**src/rtl/instr_fetch_sequencer_pkg.sv**
```systemverilog
// Shared fetch definitions: FSM encodings, fetch-queue entry layout and the
// default reset PC / memory depth also used by the instruction memory.
package instr_fetch_sequencer_pkg;

    typedef enum logic [0:0] {
        FETCH_RUN  = 1'b0,
        FETCH_HALT = 1'b1
    } fetch_state_t;

    typedef struct packed {
        logic [31:0] pc;
        logic [31:0] instr;
    } fetch_entry_t;

    localparam logic [31:0] DEFAULT_RESET_PC  = 32'd0;
    localparam int unsigned DEFAULT_MEM_WORDS = 1024;

endpackage

```
**src/rtl/instr_fetch_sequencer_fifo.sv**
```systemverilog
// DEPTH-entry {pc, instr} queue with registered head; push to head visible next cycle.
// Push while full is accepted only alongside a pop; flush empties it and beats push/pop.
module fetch_fifo
    import instr_fetch_sequencer_pkg::*;
#(
    parameter int unsigned DEPTH = 2
) (
    input  logic                       clk,
    input  logic                       rst,
    input  logic                       push,
    input  logic                       pop,
    input  logic                       flush,
    input  fetch_entry_t               wr_dat,
    output fetch_entry_t               rd_dat,
    output logic                       full,
    output logic                       empty,
    output logic [$clog2(DEPTH):0]     count
);

    localparam int unsigned AW = $clog2(DEPTH);
    localparam int unsigned CW = AW + 1;
    localparam logic [CW-1:0] FULL_CNT = CW'(DEPTH);

    fetch_entry_t      mem [DEPTH];
    logic [AW-1:0]     wr_ptr;
    logic [AW-1:0]     rd_ptr;
    logic              do_push;
    logic              do_pop;

    assign full   = (count == FULL_CNT);
    assign empty  = (count == '0);
    assign rd_dat = mem[rd_ptr];

    // A full queue takes a push only when the head leaves in the same cycle.
    assign do_push = push & (~full | pop);
    assign do_pop  = pop & ~empty;

    always_ff @(posedge clk or posedge rst) begin
        if (rst) begin
            wr_ptr <= '0;
            rd_ptr <= '0;
            count  <= '0;
            for (int unsigned i = 0; i < DEPTH; i++) begin
                mem[i] <= '0;
            end
        end else if (flush) begin
            wr_ptr <= '0;
            rd_ptr <= '0;
            count  <= '0;
        end else begin
            if (do_push) begin
                mem[wr_ptr] <= wr_dat;
                wr_ptr      <= wr_ptr + 1'b1;
            end
            if (do_pop) begin
                rd_ptr <= rd_ptr + 1'b1;
            end
            case ({do_push, do_pop})
                2'b10:   count <= count + 1'b1;
                2'b01:   count <= count - 1'b1;
                default: count <= count;
            endcase
        end
    end

endmodule

```
**src/rtl/instr_fetch_sequencer.sv**
```systemverilog
// Owns the fetch PC, queues {pc, instr} toward decode; word fetched in cycle N is at out_* in N+1.
// Fetch stalls while the queue is full and not popping; halts on end-of-program or out-of-range PC.
module instr_fetch_sequencer
    import instr_fetch_sequencer_pkg::*;
#(
    parameter logic [31:0] RESET_PC  = DEFAULT_RESET_PC,
    parameter int unsigned MEM_WORDS = DEFAULT_MEM_WORDS,
    parameter int unsigned DEPTH     = 2
) (
    input  logic        clk,
    input  logic        rst,
    output logic [31:0] imem_pc,
    input  logic [31:0] imem_instr,
    input  logic        imem_isdone,
    input  logic        redirect_valid,
    input  logic [31:0] redirect_pc,
    output logic        out_valid,
    output logic [31:0] out_instr,
    output logic [31:0] out_pc,
    input  logic        out_ready,
    output logic        halted
);

    localparam logic [31:0] MEM_LIMIT = 32'(MEM_WORDS);

    fetch_state_t           state;
    fetch_state_t           state_nxt;
    logic [31:0]            fetch_pc;
    logic [31:0]            fetch_pc_nxt;
    logic                   push;
    logic                   flush;
    logic                   pop;
    logic                   space;
    logic                   out_of_range;
    logic                   fifo_full;
    logic                   fifo_empty;
    logic [$clog2(DEPTH):0] fifo_count;
    fetch_entry_t           wr_entry;
    fetch_entry_t           head;

    assign imem_pc      = fetch_pc;
    assign out_valid    = ~fifo_empty;
    assign out_instr    = head.instr;
    assign out_pc       = head.pc;
    assign pop          = out_valid & out_ready;
    assign space        = ~fifo_full | pop;
    assign out_of_range = (fetch_pc >= MEM_LIMIT);
    assign halted       = (state == FETCH_HALT) & (fifo_count == '0);

    assign wr_entry.pc    = fetch_pc;
    assign wr_entry.instr = imem_instr;

    always_ff @(posedge clk or posedge rst) begin
        if (rst) begin
            state    <= FETCH_RUN;
            fetch_pc <= RESET_PC;
        end else begin
            state    <= state_nxt;
            fetch_pc <= fetch_pc_nxt;
        end
    end

    // Redirect wins in any state; the queue flush also swallows a same-cycle pop.
    always_comb begin
        state_nxt    = state;
        fetch_pc_nxt = fetch_pc;
        push         = 1'b0;
        flush        = 1'b0;
        if (redirect_valid) begin
            flush        = 1'b1;
            fetch_pc_nxt = redirect_pc;
            state_nxt    = FETCH_RUN;
        end else if (state == FETCH_RUN) begin
            if (imem_isdone | out_of_range) begin
                state_nxt = FETCH_HALT;
            end else if (space) begin
                push         = 1'b1;
                fetch_pc_nxt = fetch_pc + 32'd1;
            end
        end
    end

    fetch_fifo #(
        .DEPTH (DEPTH)
    ) u_fifo (
        .clk    (clk),
        .rst    (rst),
        .push   (push),
        .pop    (pop),
        .flush  (flush),
        .wr_dat (wr_entry),
        .rd_dat (head),
        .full   (fifo_full),
        .empty  (fifo_empty),
        .count  (fifo_count)
    );

endmodule

```
**config.mk**
```make
export PLATFORM = asap7
export DESIGN_NAME = instr_fetch_sequencer
export DESIGN_NICKNAME = d
export VERILOG_FILES = /design/src/rtl/instr_fetch_sequencer_pkg.sv /design/src/rtl/instr_fetch_sequencer_fifo.sv /design/src/rtl/instr_fetch_sequencer.sv
export SDC_FILE = /design/constraint.sdc
export NUM_CORES = 1
export LEC_CHECK = 0
export ABC_AREA = 1
export BUFFER_PORTS_ARGS = -buffer_cell BUFx4_ASAP7_75t_R
export CAP_MARGIN = 20
export CORE_ASPECT_RATIO = 1.5
export CORE_MARGIN = 1
export CORE_UTILIZATION = 41
export CORNER = TC
export DETAILED_ROUTE_END_ITERATION = 8
export HOLD_SLACK_MARGIN = 10.0
export PLACE_DENSITY = 0.62
export SETUP_SLACK_MARGIN = 20.0
export SYNTH_ARGS = -nofsm -noshare
export SYNTH_HDL_FRONTEND = slang
export SYNTH_HIERARCHICAL = 1
export SYNTH_MINIMUM_KEEP_SIZE = 0
export SYNTH_SLANG_ARGS = --single-unit
```
**constraint.sdc**
```tcl
# times in ps, capacitances in fF
create_clock -name clk -period 480 [get_ports clk]
set_input_delay 120 -clock clk [delete_from_list [all_inputs] [get_ports clk]]
set_output_delay 120 -clock clk [all_outputs]
set_load 0.5 [all_outputs]
```
== After elaboration in Yosys (flattened, before gate mapping) ==
Cells that the tools add are included.
Storage, ports and cells
  flip-flop bits (word level): 165
  bits of input ports: 69
  output and inout port bits: 98
  logic and storage cells: 66
Cells by class
  $add $sub $neg: 5
  order comparisons: 4
  equality and inequality tests: 5
  mux-type cells: 24
  bitwise operators: 11
  reduce and logical (&&, ||, !) cells: 8
Operators with widths (number)
  2-to-1 mux 64 bit: 4
  bitwise mux 128 bit: 1
  2-to-1 mux 32 bit: 4
  demux 64 bit (select 1 bit): 1
  adder 32 x 1 -> 32 bit (second input constant): 1
  >= comparator 32 x 11 -> 1 bit (second input constant): 1
  2-to-1 mux 1 bit: 12
  nonzero test 2 bit: 3
  bitwise AND 1 bit: 4
  equality test 2 bit (second input constant): 2
  >= comparator 2 bit (second input constant): 2
  inequality test 2 bit (second input constant): 2
  inverter 1 -> 2 bit: 2
  case mux 2 bit (2 select lines): 1
  inverter 1 bit: 3
  AND reduction 3 bit: 1
  nonzero test 3 bit: 1
  adder 1 bit (second input constant): 2
  adder 2 x 1 -> 2 bit (second input constant): 1
  equality test 2 x 1 -> 1 bit (second input constant): 1
  logical NOT 2 bit: 1
  < comparator 2 x 1 -> 1 bit (second input constant): 1
  2-to-1 mux 2 bit: 1
  OR 1 bit: 2
  other kinds (3): 3

== Logic depth before layout (Yosys ltp) ==
Gate-level depths: netlist of the first run.
  depth after elaboration: 12
  gate-level depth with buffers: 13
  gate-level depth less buffers: 11

== By module ==
The synthesis of the first run kept the hierarchy.
By module, submodules not included
  fetch_fifo: times used 1, cells an instance 800, area each 106.011 um^2, seq. area each 50.039 um^2
  instr_fetch_sequencer: times used 1, cells an instance 257, area each 33.286 um^2, seq. area each 12.510 um^2

== Worst setup path after synthesis of the first run ==
Ideal clock, no wire load.
  path type: input -> register
  from: in redirect_valid
  to: reg u_fifo/mem[84] in the netlist's numbering
  library setup time: 24.7 ps
  arrival: 390.9 ps
  required time: 455.3 ps
  slack: 64.4 ps
  stages on the path: 10
  buffers on the path: 4
  cell sequence: BUFx2 INVx1 BUFx2 AND3x1 INVx1 AOI21x1 NAND2x2 BUFx12f BUFx3 OAI21x1
On the way
  word-level cells in the longest chain between the ends: 3
  elaborated cells between the ends (all ways): 5
  classes of those cells: 2 x mux; 2 x bitwise; 1 x reduce/logical
RTL lines
  start, declared: RTL line instr_fetch_sequencer.sv:15  | input logic redirect_valid,
  2-to-1 mux 1 bit: RTL line instr_fetch_sequencer.sv:69  | if (redirect_valid) begin
  net push: RTL line instr_fetch_sequencer.sv:30  | logic push;
  bitwise AND 1 bit: RTL line instr_fetch_sequencer_fifo.sv:35  | assign do_push = push & (~full | pop);
  AND reduction 2 bit (no line)
  end signal, assigned by index: RTL line instr_fetch_sequencer_fifo.sv:52  | mem[wr_ptr] <= wr_dat;
  end, declared: RTL line instr_fetch_sequencer_fifo.sv:24  | fetch_entry_t mem [DEPTH];
The timed path passes the listed nets, and every way through them passes these cells.
A chain may end at the register's enable or synchronous reset.

== Final worst setup path of the first run ==
  from: reg u_fifo.rd_ptr
  to: out out_instr[20]
On the way
  word-level cells in the longest chain between the ends: 4
RTL lines
  start, declared: RTL line instr_fetch_sequencer_fifo.sv:26  | logic [AW-1:0] rd_ptr;
  start signal, assigned: RTL line instr_fetch_sequencer_fifo.sv:56  | rd_ptr <= rd_ptr + 1'b1;
  inverter 1 -> 2 bit (implied by the code): RTL line instr_fetch_sequencer_fifo.sv:32  | assign rd_dat = mem[rd_ptr];
  2-to-1 mux 64 bit (implied by the code) (3 in a row): RTL line instr_fetch_sequencer_fifo.sv:32
  end, declared: RTL line instr_fetch_sequencer.sv:18  | output logic [31:0] out_instr,
Every way passes these cells. The select of a mux whose other input is x is not followed.

==> results_tabular.tex, run 1 <==
\begin{tabular}{lr}
\hline
Metric & Value \\
\hline
\multicolumn{2}{l}{\textbf{Timing}} \\
Final setup margin & roughly 34 ps \\
Unrepaired setup endpoints after global routing & no \\
Hold violation count in the final report & 0 \\
Least-Margin Pin Slew & $\sim$190 ps \\
Part of the cycle the worst path needs & about 93\% \\
Clock period minus worst slack & around 450 ps \\
Slew headroom & a little over two fifths \\
Final Slew Violations & 0 \\
Clk\_skew & between 6 and 7 ps \\
Total setup violations reported at the end of the flow & 0 \\
Achievable clock frequency & approximately 2200 MHz \\
Total negative slack & 0 ps \\
\multicolumn{2}{l}{\textbf{Routing}} \\
Routed wire length per instance & roughly 1.8 um \\
Average via count per standard cell & 6.095 \\
Antenna-violating nets left & 0 \\
DRC violation count after routing & 0 \\
Iteration count of the initial detailed-routing pass & 4 \\
Starting DRC count in detailed routing & 152 \\
Number of vias after detailed routing & between 9000 and 10000 \\
Total detailed-routing wirelength & 2.808 mm \\
\multicolumn{2}{l}{\textbf{Synthesis}} \\
Count of yosys warnings during synthesis & 33 \\
Area of the mapped netlist & around 140 um\^{}2 \\
Mean Syn Cell Area & 0.1318 um\^{}2 \\
Number of unique standard cell types used by synthesis & 28 \\
FF+latch count, synth & about 170 \\
Sequential cell area fraction in the yosys report & approximately 45\% \\
Gate Count Post-Synth & between 1000 and 1500 \\
\multicolumn{2}{l}{\textbf{Run}} \\
Number of violations of the max-capacitance limit & 0 \\
\multicolumn{2}{l}{\textbf{Power}} \\
Pwr Density & $\sim$5600 nW/um\^{}2 \\
P\_leak & 0.1441 uW \\
Worst vdd ir & 0.002559 V \\
\multicolumn{2}{l}{\textbf{Placed design}} \\
Detailed-placement wirelength estimate & between 1.5 and 2 mm \\
RePlAce Congestion & 0.5361 \\
Placed instance count & 1500 \\
Worst-case setup slack after placement & $\sim$49 ps \\
Port Buffers & around 170 \\
\multicolumn{2}{l}{\textbf{Outcome}} \\
Result of the run & finished, final reports clean \\
\multicolumn{2}{l}{\textbf{Final layout}} \\
Total inserted antenna cells & 0 \\
Finished Core Util & about half \\
Area growth syn-to-layout & 23.01\% \\
Layout Nets & roughly 1400 \\
Share of layout cells above drive strength 1 & 21.82\% \\
Fill cell instance count of the final layout & 1878 \\
Number of standard cells in the final layout excluding fillers & 1532 \\
\multicolumn{2}{l}{\textbf{Min path}} \\
Worst hold path startpoint & imem\_instr[3] \\
Endpoint, Worst Hold & u\_fifo/mem[67] \\
Number of cells on the worst hold path & 3 \\
Worst hold path type & input port to register \\
\multicolumn{2}{l}{\textbf{GRT}} \\
Global route overflow & 0 \\
Largest net degree at the start of global routing & 77 \\
Global-route usage over all layers & 8.378\% \\
First-pass GRT wire length & around 4.5 mm \\
Via count of the first global-routing pass & around 9000 \\
\multicolumn{2}{l}{\textbf{Setup path}} \\
Worst EP arrival & around 330 ps \\
Critical path required time & 360 ps \\
Sort of element at the start of the critical path & register \\
Worst reg2reg path endpoint & u\_fifo/mem[81] \\
Flop2flop setup slack & just over 50 ps \\
Startpoint-to-endpoint class of the critical path & register to output pin \\
Startpoint of the worst register-to-register path & u\_fifo/count[1] \\
Worst R2R Path Depth & 10 \\
Largest fanout of any net on the critical path & between 70 and 80 \\
Kind of end point of the critical path & output pin \\
\multicolumn{2}{l}{\textbf{CTS}} \\
Cts repair resizes & 0 \\
CTS tree & built \\
Root buffer cell & BUFx8 \\
Buffer depth of the longest clock path & 2 \\
Num Clock Sinks & $\sim$170 \\
Clock latency reported for the late side of the worst-skew pair & about 80 ps \\
Number of hold-repair buffers added at the cts stage & 0 \\
Clock transition at path regs & roughly 13 ps \\
TritonCTS buffer count & 17 \\
H-Tree Depth & 4 \\
Setup fix buffers added after clock tree synthesis & 0 \\
\multicolumn{2}{l}{\textbf{Die}} \\
Width of the die & 17.05 um \\
IO Count & about 170 \\
DIE AREA & 419.0 um\^{}2 \\
Starting density of the core & about two fifths \\
Core outline area & 336.4 um\^{}2 \\
Number of standard-cell rows in the floorplan & slightly above 80 \\
Overall die height & 24.57 um \\
\hline
\end{tabular}
==> flip-flops by register name, indices dropped and copies added (netlist names) <==
signal / flops
imem_pc: 32
u_fifo/count: 2
state: 1
u_fifo/mem: 128
u_fifo/wr_ptr: 1
u_fifo/rd_ptr: 1
==> cell families after synthesis <==
family,after synthesis,synth area share [%]
other,2,0.06280
AO/OA/AOI/OAI,237,16.62
buffers and inverters,242,10.15
XOR/XNOR,7,0.8059
flip-flops,165,44.90
AND/OR/NAND/NOR,404,27.45
==> worst max-delay path: stages (launching register included) <==
cell and delay, ps:
DFFASRHQNx1 65, BUFx6f 45, NOR2x1 34, AO21x1 30, BUFx4 28
==> power by group <==
group          switching (uW)  internal [uW]
sequential               10.1            301
clock                     169            316
combinational            84.2           75.5
==> worst max path at each step <==
stage	startpoint	end	slack (ps)	cells past startpoint
floorplan	redirect_valid	u_fifo/mem[84]	64	10
global placement	imem_isdone	u_fifo/mem[87]	53	13
detailed placement	imem_isdone	u_fifo/mem[69]	49	13
CTS	u_fifo/rd_ptr	out_pc[29]	52	4
global route	u_fifo/rd_ptr	out_instr[20]	22	4
finish	u_fifo/rd_ptr	out_instr[20]	34	4
==> layout by cell type, fill, tap and decap left out, types with 4 or more instances in the layout <==
master and count:
NAND2x2 34, XOR2x2 7, BUFx4 166, BUFx8 7, OR3x1 65, AO21x1 153, INVx4 4, BUFx10 6
NOR2x1 90, BUFx6f 7, OAI21x1 75, AOI21x1 7, NAND2x1 165, INVx1 171, DFFASRHQNx1 165, AND2x2 34
NAND3x1 5, TIEHIx1 165, BUFx3 5, BUFx16f 16
==> stage by stage <==
step                power [uW]  hold slack (ps)  area [um^2]
finish                   956.2            68.74        171.3
global route             986.8            65.55        171.3
CTS                      965.1            65.19        171.3
floorplan                419.1            68.40        146.4
detailed placement       478.0            70.09        163.8
global placement         477.6            70.09        163.8
==> area by class of cell <==
class	instances	area, um^2	share of cell area (%)
clock buffers	28	7.246	4.229
clock inverters	4	0.3208	0.1872
multi-input cells	648	62.52	36.49
flip-flops and latches	165	62.55	36.50
tie cells	165	7.217	4.212
repair buffers	180	18.81	10.98
inverters	176	7.844	4.578
well taps	166	4.841	2.825
==> synthesized netlist by cell type, drive strengths merged <==
| library cell | instances | area, um^2 |
|---|---|---|
| DFFASRHQN | 165 | 62.55 |
| NAND3 | 5 | 0.8019 |
| OAI21 | 75 | 8.748 |
| INV | 176 | 7.786 |
| NOR3 | 3 | 0.6124 |
| BUF | 66 | 6.357 |
| AND3 | 3 | 0.2624 |
| OA21 | 1 | 0.1021 |
| AOI21 | 7 | 0.8165 |
| XOR2 | 7 | 1.123 |
| NAND2 | 199 | 19.39 |
| TIEHI | 2 | 0.08748 |
| NOR2 | 93 | 8.311 |
| AO21 | 154 | 13.49 |
| AND4 | 2 | 0.2041 |
| AND2 | 34 | 2.974 |
| OR3 | 65 | 5.686 |
==> routing by layer <==
metal	vias to the layer above	wire, um	GRT usage (%)
M4	89	236	2.976
M3	426	1429	17.09
M5	0	82	2.555
M2	5142	1060	18.46
M6	0	0	0
M7	-	0	0
M1	3681	-	-
Note: power is estimated with default switching activity, not from simulation.
==> run 2, diff against run 1 <==
--- a/config.mk
+++ b/config.mk
@@ -18,6 +18,4 @@
 export SETUP_SLACK_MARGIN = 20.0
 export SYNTH_ARGS = -nofsm -noshare
 export SYNTH_HDL_FRONTEND = slang
-export SYNTH_HIERARCHICAL = 1
-export SYNTH_MINIMUM_KEEP_SIZE = 0
 export SYNTH_SLANG_ARGS = --single-unit
==> results_tabular.tex, run 2 <==
\begin{tabular}{lr}
\hline
Metric & Value \\
\hline
\multicolumn{2}{l}{\textbf{Outcome}} \\
Result of the run & finished, final reports clean \\
\multicolumn{2}{l}{\textbf{Die}} \\
Overall die height & 22.92 um (-6.8\%) \\
DIE AREA & 365.3 um\^{}2 (-13\%) \\
Number of standard-cell rows in the floorplan & 77 (-7.2\%) \\
Width of the die & 15.94 um (-6.5\%) \\
Core outline area & 288.5 um\^{}2 (-14\%) \\
Starting density of the core & 41.44\% (about the same) \\
IO Count & 167 (unchanged) \\
\multicolumn{2}{l}{\textbf{Setup path}} \\
Startpoint of the worst register-to-register path & imem\_pc[10] \\
Sort of element at the start of the critical path & register \\
Crit path capture & out\_pc[27] \\
Critical path required time & 360 ps (about the same) \\
Delay-heaviest family, CP & buffers and inverters \\
Count of buffer and inverter cells on the critical path & 2 (unchanged) \\
Kind of end point of the critical path & output pin \\
Critical Path Max Stage Delay & 69 ps (+4 ps) \\
Startpoint-to-endpoint class of the critical path & register to output pin \\
Largest fanout of any net on the critical path & 86 (+13\%) \\
Slowest-stage cell, CP & DFFASRHQNx1 \\
Critical Path Stages & 4 (unchanged) \\
Worst EP arrival & 325 ps (about the same) \\
Worst R2R Path Depth & 10 (unchanged) \\
Worst Setup SP & u\_fifo.rd\_ptr \\
Chain of cells forming the critical path & BUFx6f > NOR2x1 > AO21x1 > BUFx4 \\
Worst reg2reg path endpoint & u\_fifo.mem[101] \\
Flop2flop setup slack & 121 ps (+70 ps) \\
\multicolumn{2}{l}{\textbf{Final layout}} \\
Reg with most FFs & u\_fifo.mem \\
Commonest non-fill, non-tap cell in the layout & BUFx4 \\
Share of layout cells above drive strength 1 & 30.58\% (+8.8 points) \\
Max FFs per register & 128 (unchanged) \\
Area growth syn-to-layout & 26.12\% \\
Layout Nets & 1133 (-20\%) \\
Commonest cells after routing, fill and taps aside & BUFx4, DFFASRHQNx1, TIEHIx1 \\
Total inserted antenna cells & 0 (unchanged) \\
Number of standard cells in the final layout excluding fillers & 1230 (-20\%) \\
Fill cell instance count of the final layout & 1522 (-19\%) \\
\multicolumn{2}{l}{\textbf{Power}} \\
Combinational power share & 22.1\% (+5.4 points) \\
Total net switching power & 265.7 uW (+0.81\%) \\
Switching Fraction & 29.21\% (+1.6 points) \\
Power consumption & 909.6 uW (-4.9\%) \\
Worst vdd ir & 0.002570 V (+0.44\%) \\
Clk network pwr share & 39.7\% (-11 points) \\
Sequential power share & 38.1\% (+5.6 points) \\
Pwr Density & 6032 nW/um\^{}2 (+8.1\%) \\
P\_leak & 0.1255 uW (-13\%) \\
Internal power summed over all cells & 643.8 uW (-7.0\%) \\
\multicolumn{2}{l}{\textbf{Min path}} \\
Worst hold path type & register to register \\
Number of cells on the worst hold path & 1 (-2) \\
Worst hold path startpoint & u\_fifo.mem[67] \\
\multicolumn{2}{l}{\textbf{Timing}} \\
Final Slew Violations & 0 (unchanged) \\
Hold violation count in the final report & 0 (unchanged) \\
Unrepaired setup endpoints after global routing & yes \\
Slew headroom & 29.89\% (-12 points) \\
Total negative slack & 0 ps (unchanged) \\
Clk\_skew & 5.562 ps (-1.146 ps) \\
Achievable clock frequency & 2247 MHz (+0.31\%) \\
Clock period minus worst slack & 445.0 ps (-1.368 ps) \\
Total setup violations reported at the end of the flow & 0 (unchanged) \\
Worst hold margin & 55.60 ps (-13.14 ps) \\
Part of the cycle the worst path needs & 92.72\% (-0.29 points) \\
Final setup margin & 34.95 ps (+1.368 ps) \\
Least-Margin Pin Slew & 224.4 ps (+38.62 ps) \\
\multicolumn{2}{l}{\textbf{Run}} \\
Number of violations of the max-capacitance limit & 0 (unchanged) \\
\multicolumn{2}{l}{\textbf{Synthesis}} \\
Flip-flop cell with the highest count after synthesis & DFFASRHQNx1 \\
Most frequent cells after synthesis & DFFASRHQNx1, AOI21x1, NOR2x1 \\
Gate Count Post-Synth & 748 (-29\%) \\
Cell taking the most area after synthesis & DFFASRHQNx1 \\
Number of unique standard cell types used by synthesis & 30 (+7.1\%) \\
Count of yosys warnings during synthesis & 1 (-97\%) \\
Mean Syn Cell Area & 0.1599 um\^{}2 (+21\%) \\
Sequential cell area fraction in the yosys report & 52.31\% (+7.4 points) \\
Area of the mapped netlist & 119.6 um\^{}2 (-14\%) \\
Synth top area cells & DFFASRHQNx1, AOI21x1, NOR2x1 \\
FF+latch count, synth & 165 (unchanged) \\
Share of synthesized flip-flops with an asynchronous set or reset & 100.0\% (unchanged) \\
Proportion of netlist area held by the largest area contributor & 52.31\% (+7.4 points) \\
Count leader, synth & DFFASRHQNx1 \\
\multicolumn{2}{l}{\textbf{Placed design}} \\
Placed instance count & 1199 (-20\%) \\
Detailed-placement wirelength estimate & 1.632 mm (-15\%) \\
Port Buffers & 166 (unchanged) \\
Worst-case setup slack after placement & 72.59 ps (+23.24 ps) \\
RePlAce Congestion & 0.5188 (-3.2\%) \\
\multicolumn{2}{l}{\textbf{Routing}} \\
Iteration count of the initial detailed-routing pass & 2 (-2) \\
Starting DRC count in detailed routing & 116 (-24\%) \\
Number of vias after detailed routing & 7388 (-21\%) \\
Average via count per standard cell & 6.007 (-1.5\%) \\
Total detailed-routing wirelength & 2.260 mm (-20\%) \\
Antenna-violating nets left & 0 (unchanged) \\
DRC violation count after routing & 0 (unchanged) \\
Routed wire length per instance & 1.837 um (+0.25\%) \\
\multicolumn{2}{l}{\textbf{CTS}} \\
Clock latency reported for the late side of the worst-skew pair & 86 ps (+6 ps) \\
Clock transition at path regs & 15 ps (+2 ps) \\
Root buffer cell & BUFx4 \\
Number of hold-repair buffers added at the cts stage & 0 (unchanged) \\
Num Clock Sinks & 165 (unchanged) \\
Buffer depth of the longest clock path & 2 (unchanged) \\
TritonCTS buffer count & 17 (unchanged) \\
CTS tree & built \\
H-Tree Depth & 4 (unchanged) \\
\multicolumn{2}{l}{\textbf{GRT}} \\
Largest net degree at the start of global routing & 87 (+13\%) \\
Global-route usage over all layers & 8.029\% (-0.35 points) \\
First-pass GRT wire length & 3.685 mm (-18\%) \\
Global route overflow & 0 (unchanged) \\
Global Route M3 Usage & 16.69\% (-0.39 points) \\
Via count of the first global-routing pass & 7333 (-19\%) \\
M4 GRT Util & 3.729\% (+0.75 points) \\
Global routing's busiest layer & M3 \\
Fraction of M2 tracks used by global routing & 16.15\% (-2.3 points) \\
\hline
\end{tabular}
[run 2: cell types whose count changed after synthesis, moves of 18 or more]
cell     delta
AO22x1     +18
AND2x2     +44
AOI21x1   +145
NAND2x1   -145
NOR2x1     +18
INVx1     -115
OR3x1      -64
OAI21x1    -62
NAND2x2    -28
AO21x1    -120
BUFx2      -18
[run 2: layer usage]
layer	wire length (um)	up-vias	share of wire, %
M1	-	2870	-
M4	215	74	9.5
M7	0	-	0
M2	802	4119	35
M6	0	0	0
M5	76	0	3.4
M3	1166	325	52
[run 2: how the worst min path moves through the flow]
stage | endpoint
detailed placement | u_fifo.mem[69]
global placement | u_fifo.mem[69]
CTS | imem_pc[9]
global route | u_fifo.mem[24]
finish | u_fifo.mem[67]
floorplan | u_fifo.mem[54]
[run 2: cell type report]
| cell class | instances | area, um^2 | area share (%) |
|---|---|---|---|
| clock inverters | 5 | 0.3937 | 0.2610 |
| flip-flops and latches | 165 | 62.55 | 41.48 |
| repair buffers | 179 | 18.55 | 12.30 |
| multi-input cells | 471 | 49.62 | 32.90 |
| inverters | 65 | 3.033 | 2.011 |
| tie cells | 165 | 7.217 | 4.786 |
| well taps | 154 | 4.491 | 2.978 |
| clock buffers | 26 | 4.957 | 3.287 |
[run 2: metrics by stage]
stage / utilization (%) / cell area (um^2)
after CTS: 52.26 / 150.8
after floorplan: - / 126.8
after global routing: 52.27 / 150.8
after global placement: 50.41 / 145.4
after detailed placement: 50.41 / 145.4
final: 52.27 / 150.8
[run 2: power by group through the flow]
| stage | combinational, uW | sequential [uW] | clock, uW |
|---|---|---|---|
| floorplan | 129 | 354 | 0 |
| global placement | 204 | 354 | 0 |
| detailed placement | 204 | 354 | 0 |
| CTS | 205 | 347 | 369 |
| global route | 214 | 347 | 384 |
| finish | 201 | 347 | 362 |
[run 2: cell families after synthesis]
kind of cell    synth area share, %
compound gates                21.22
other cells                 0.03658
xor+xnor                      1.341
flops                         52.31
simple gates                  18.94
buf+inv                       6.158
[run 2: what timing repair did]
item,in CTS,in global routing
setup buffers,0,0
endpoints found under the setup margin,0,23
resized for setup,0,1
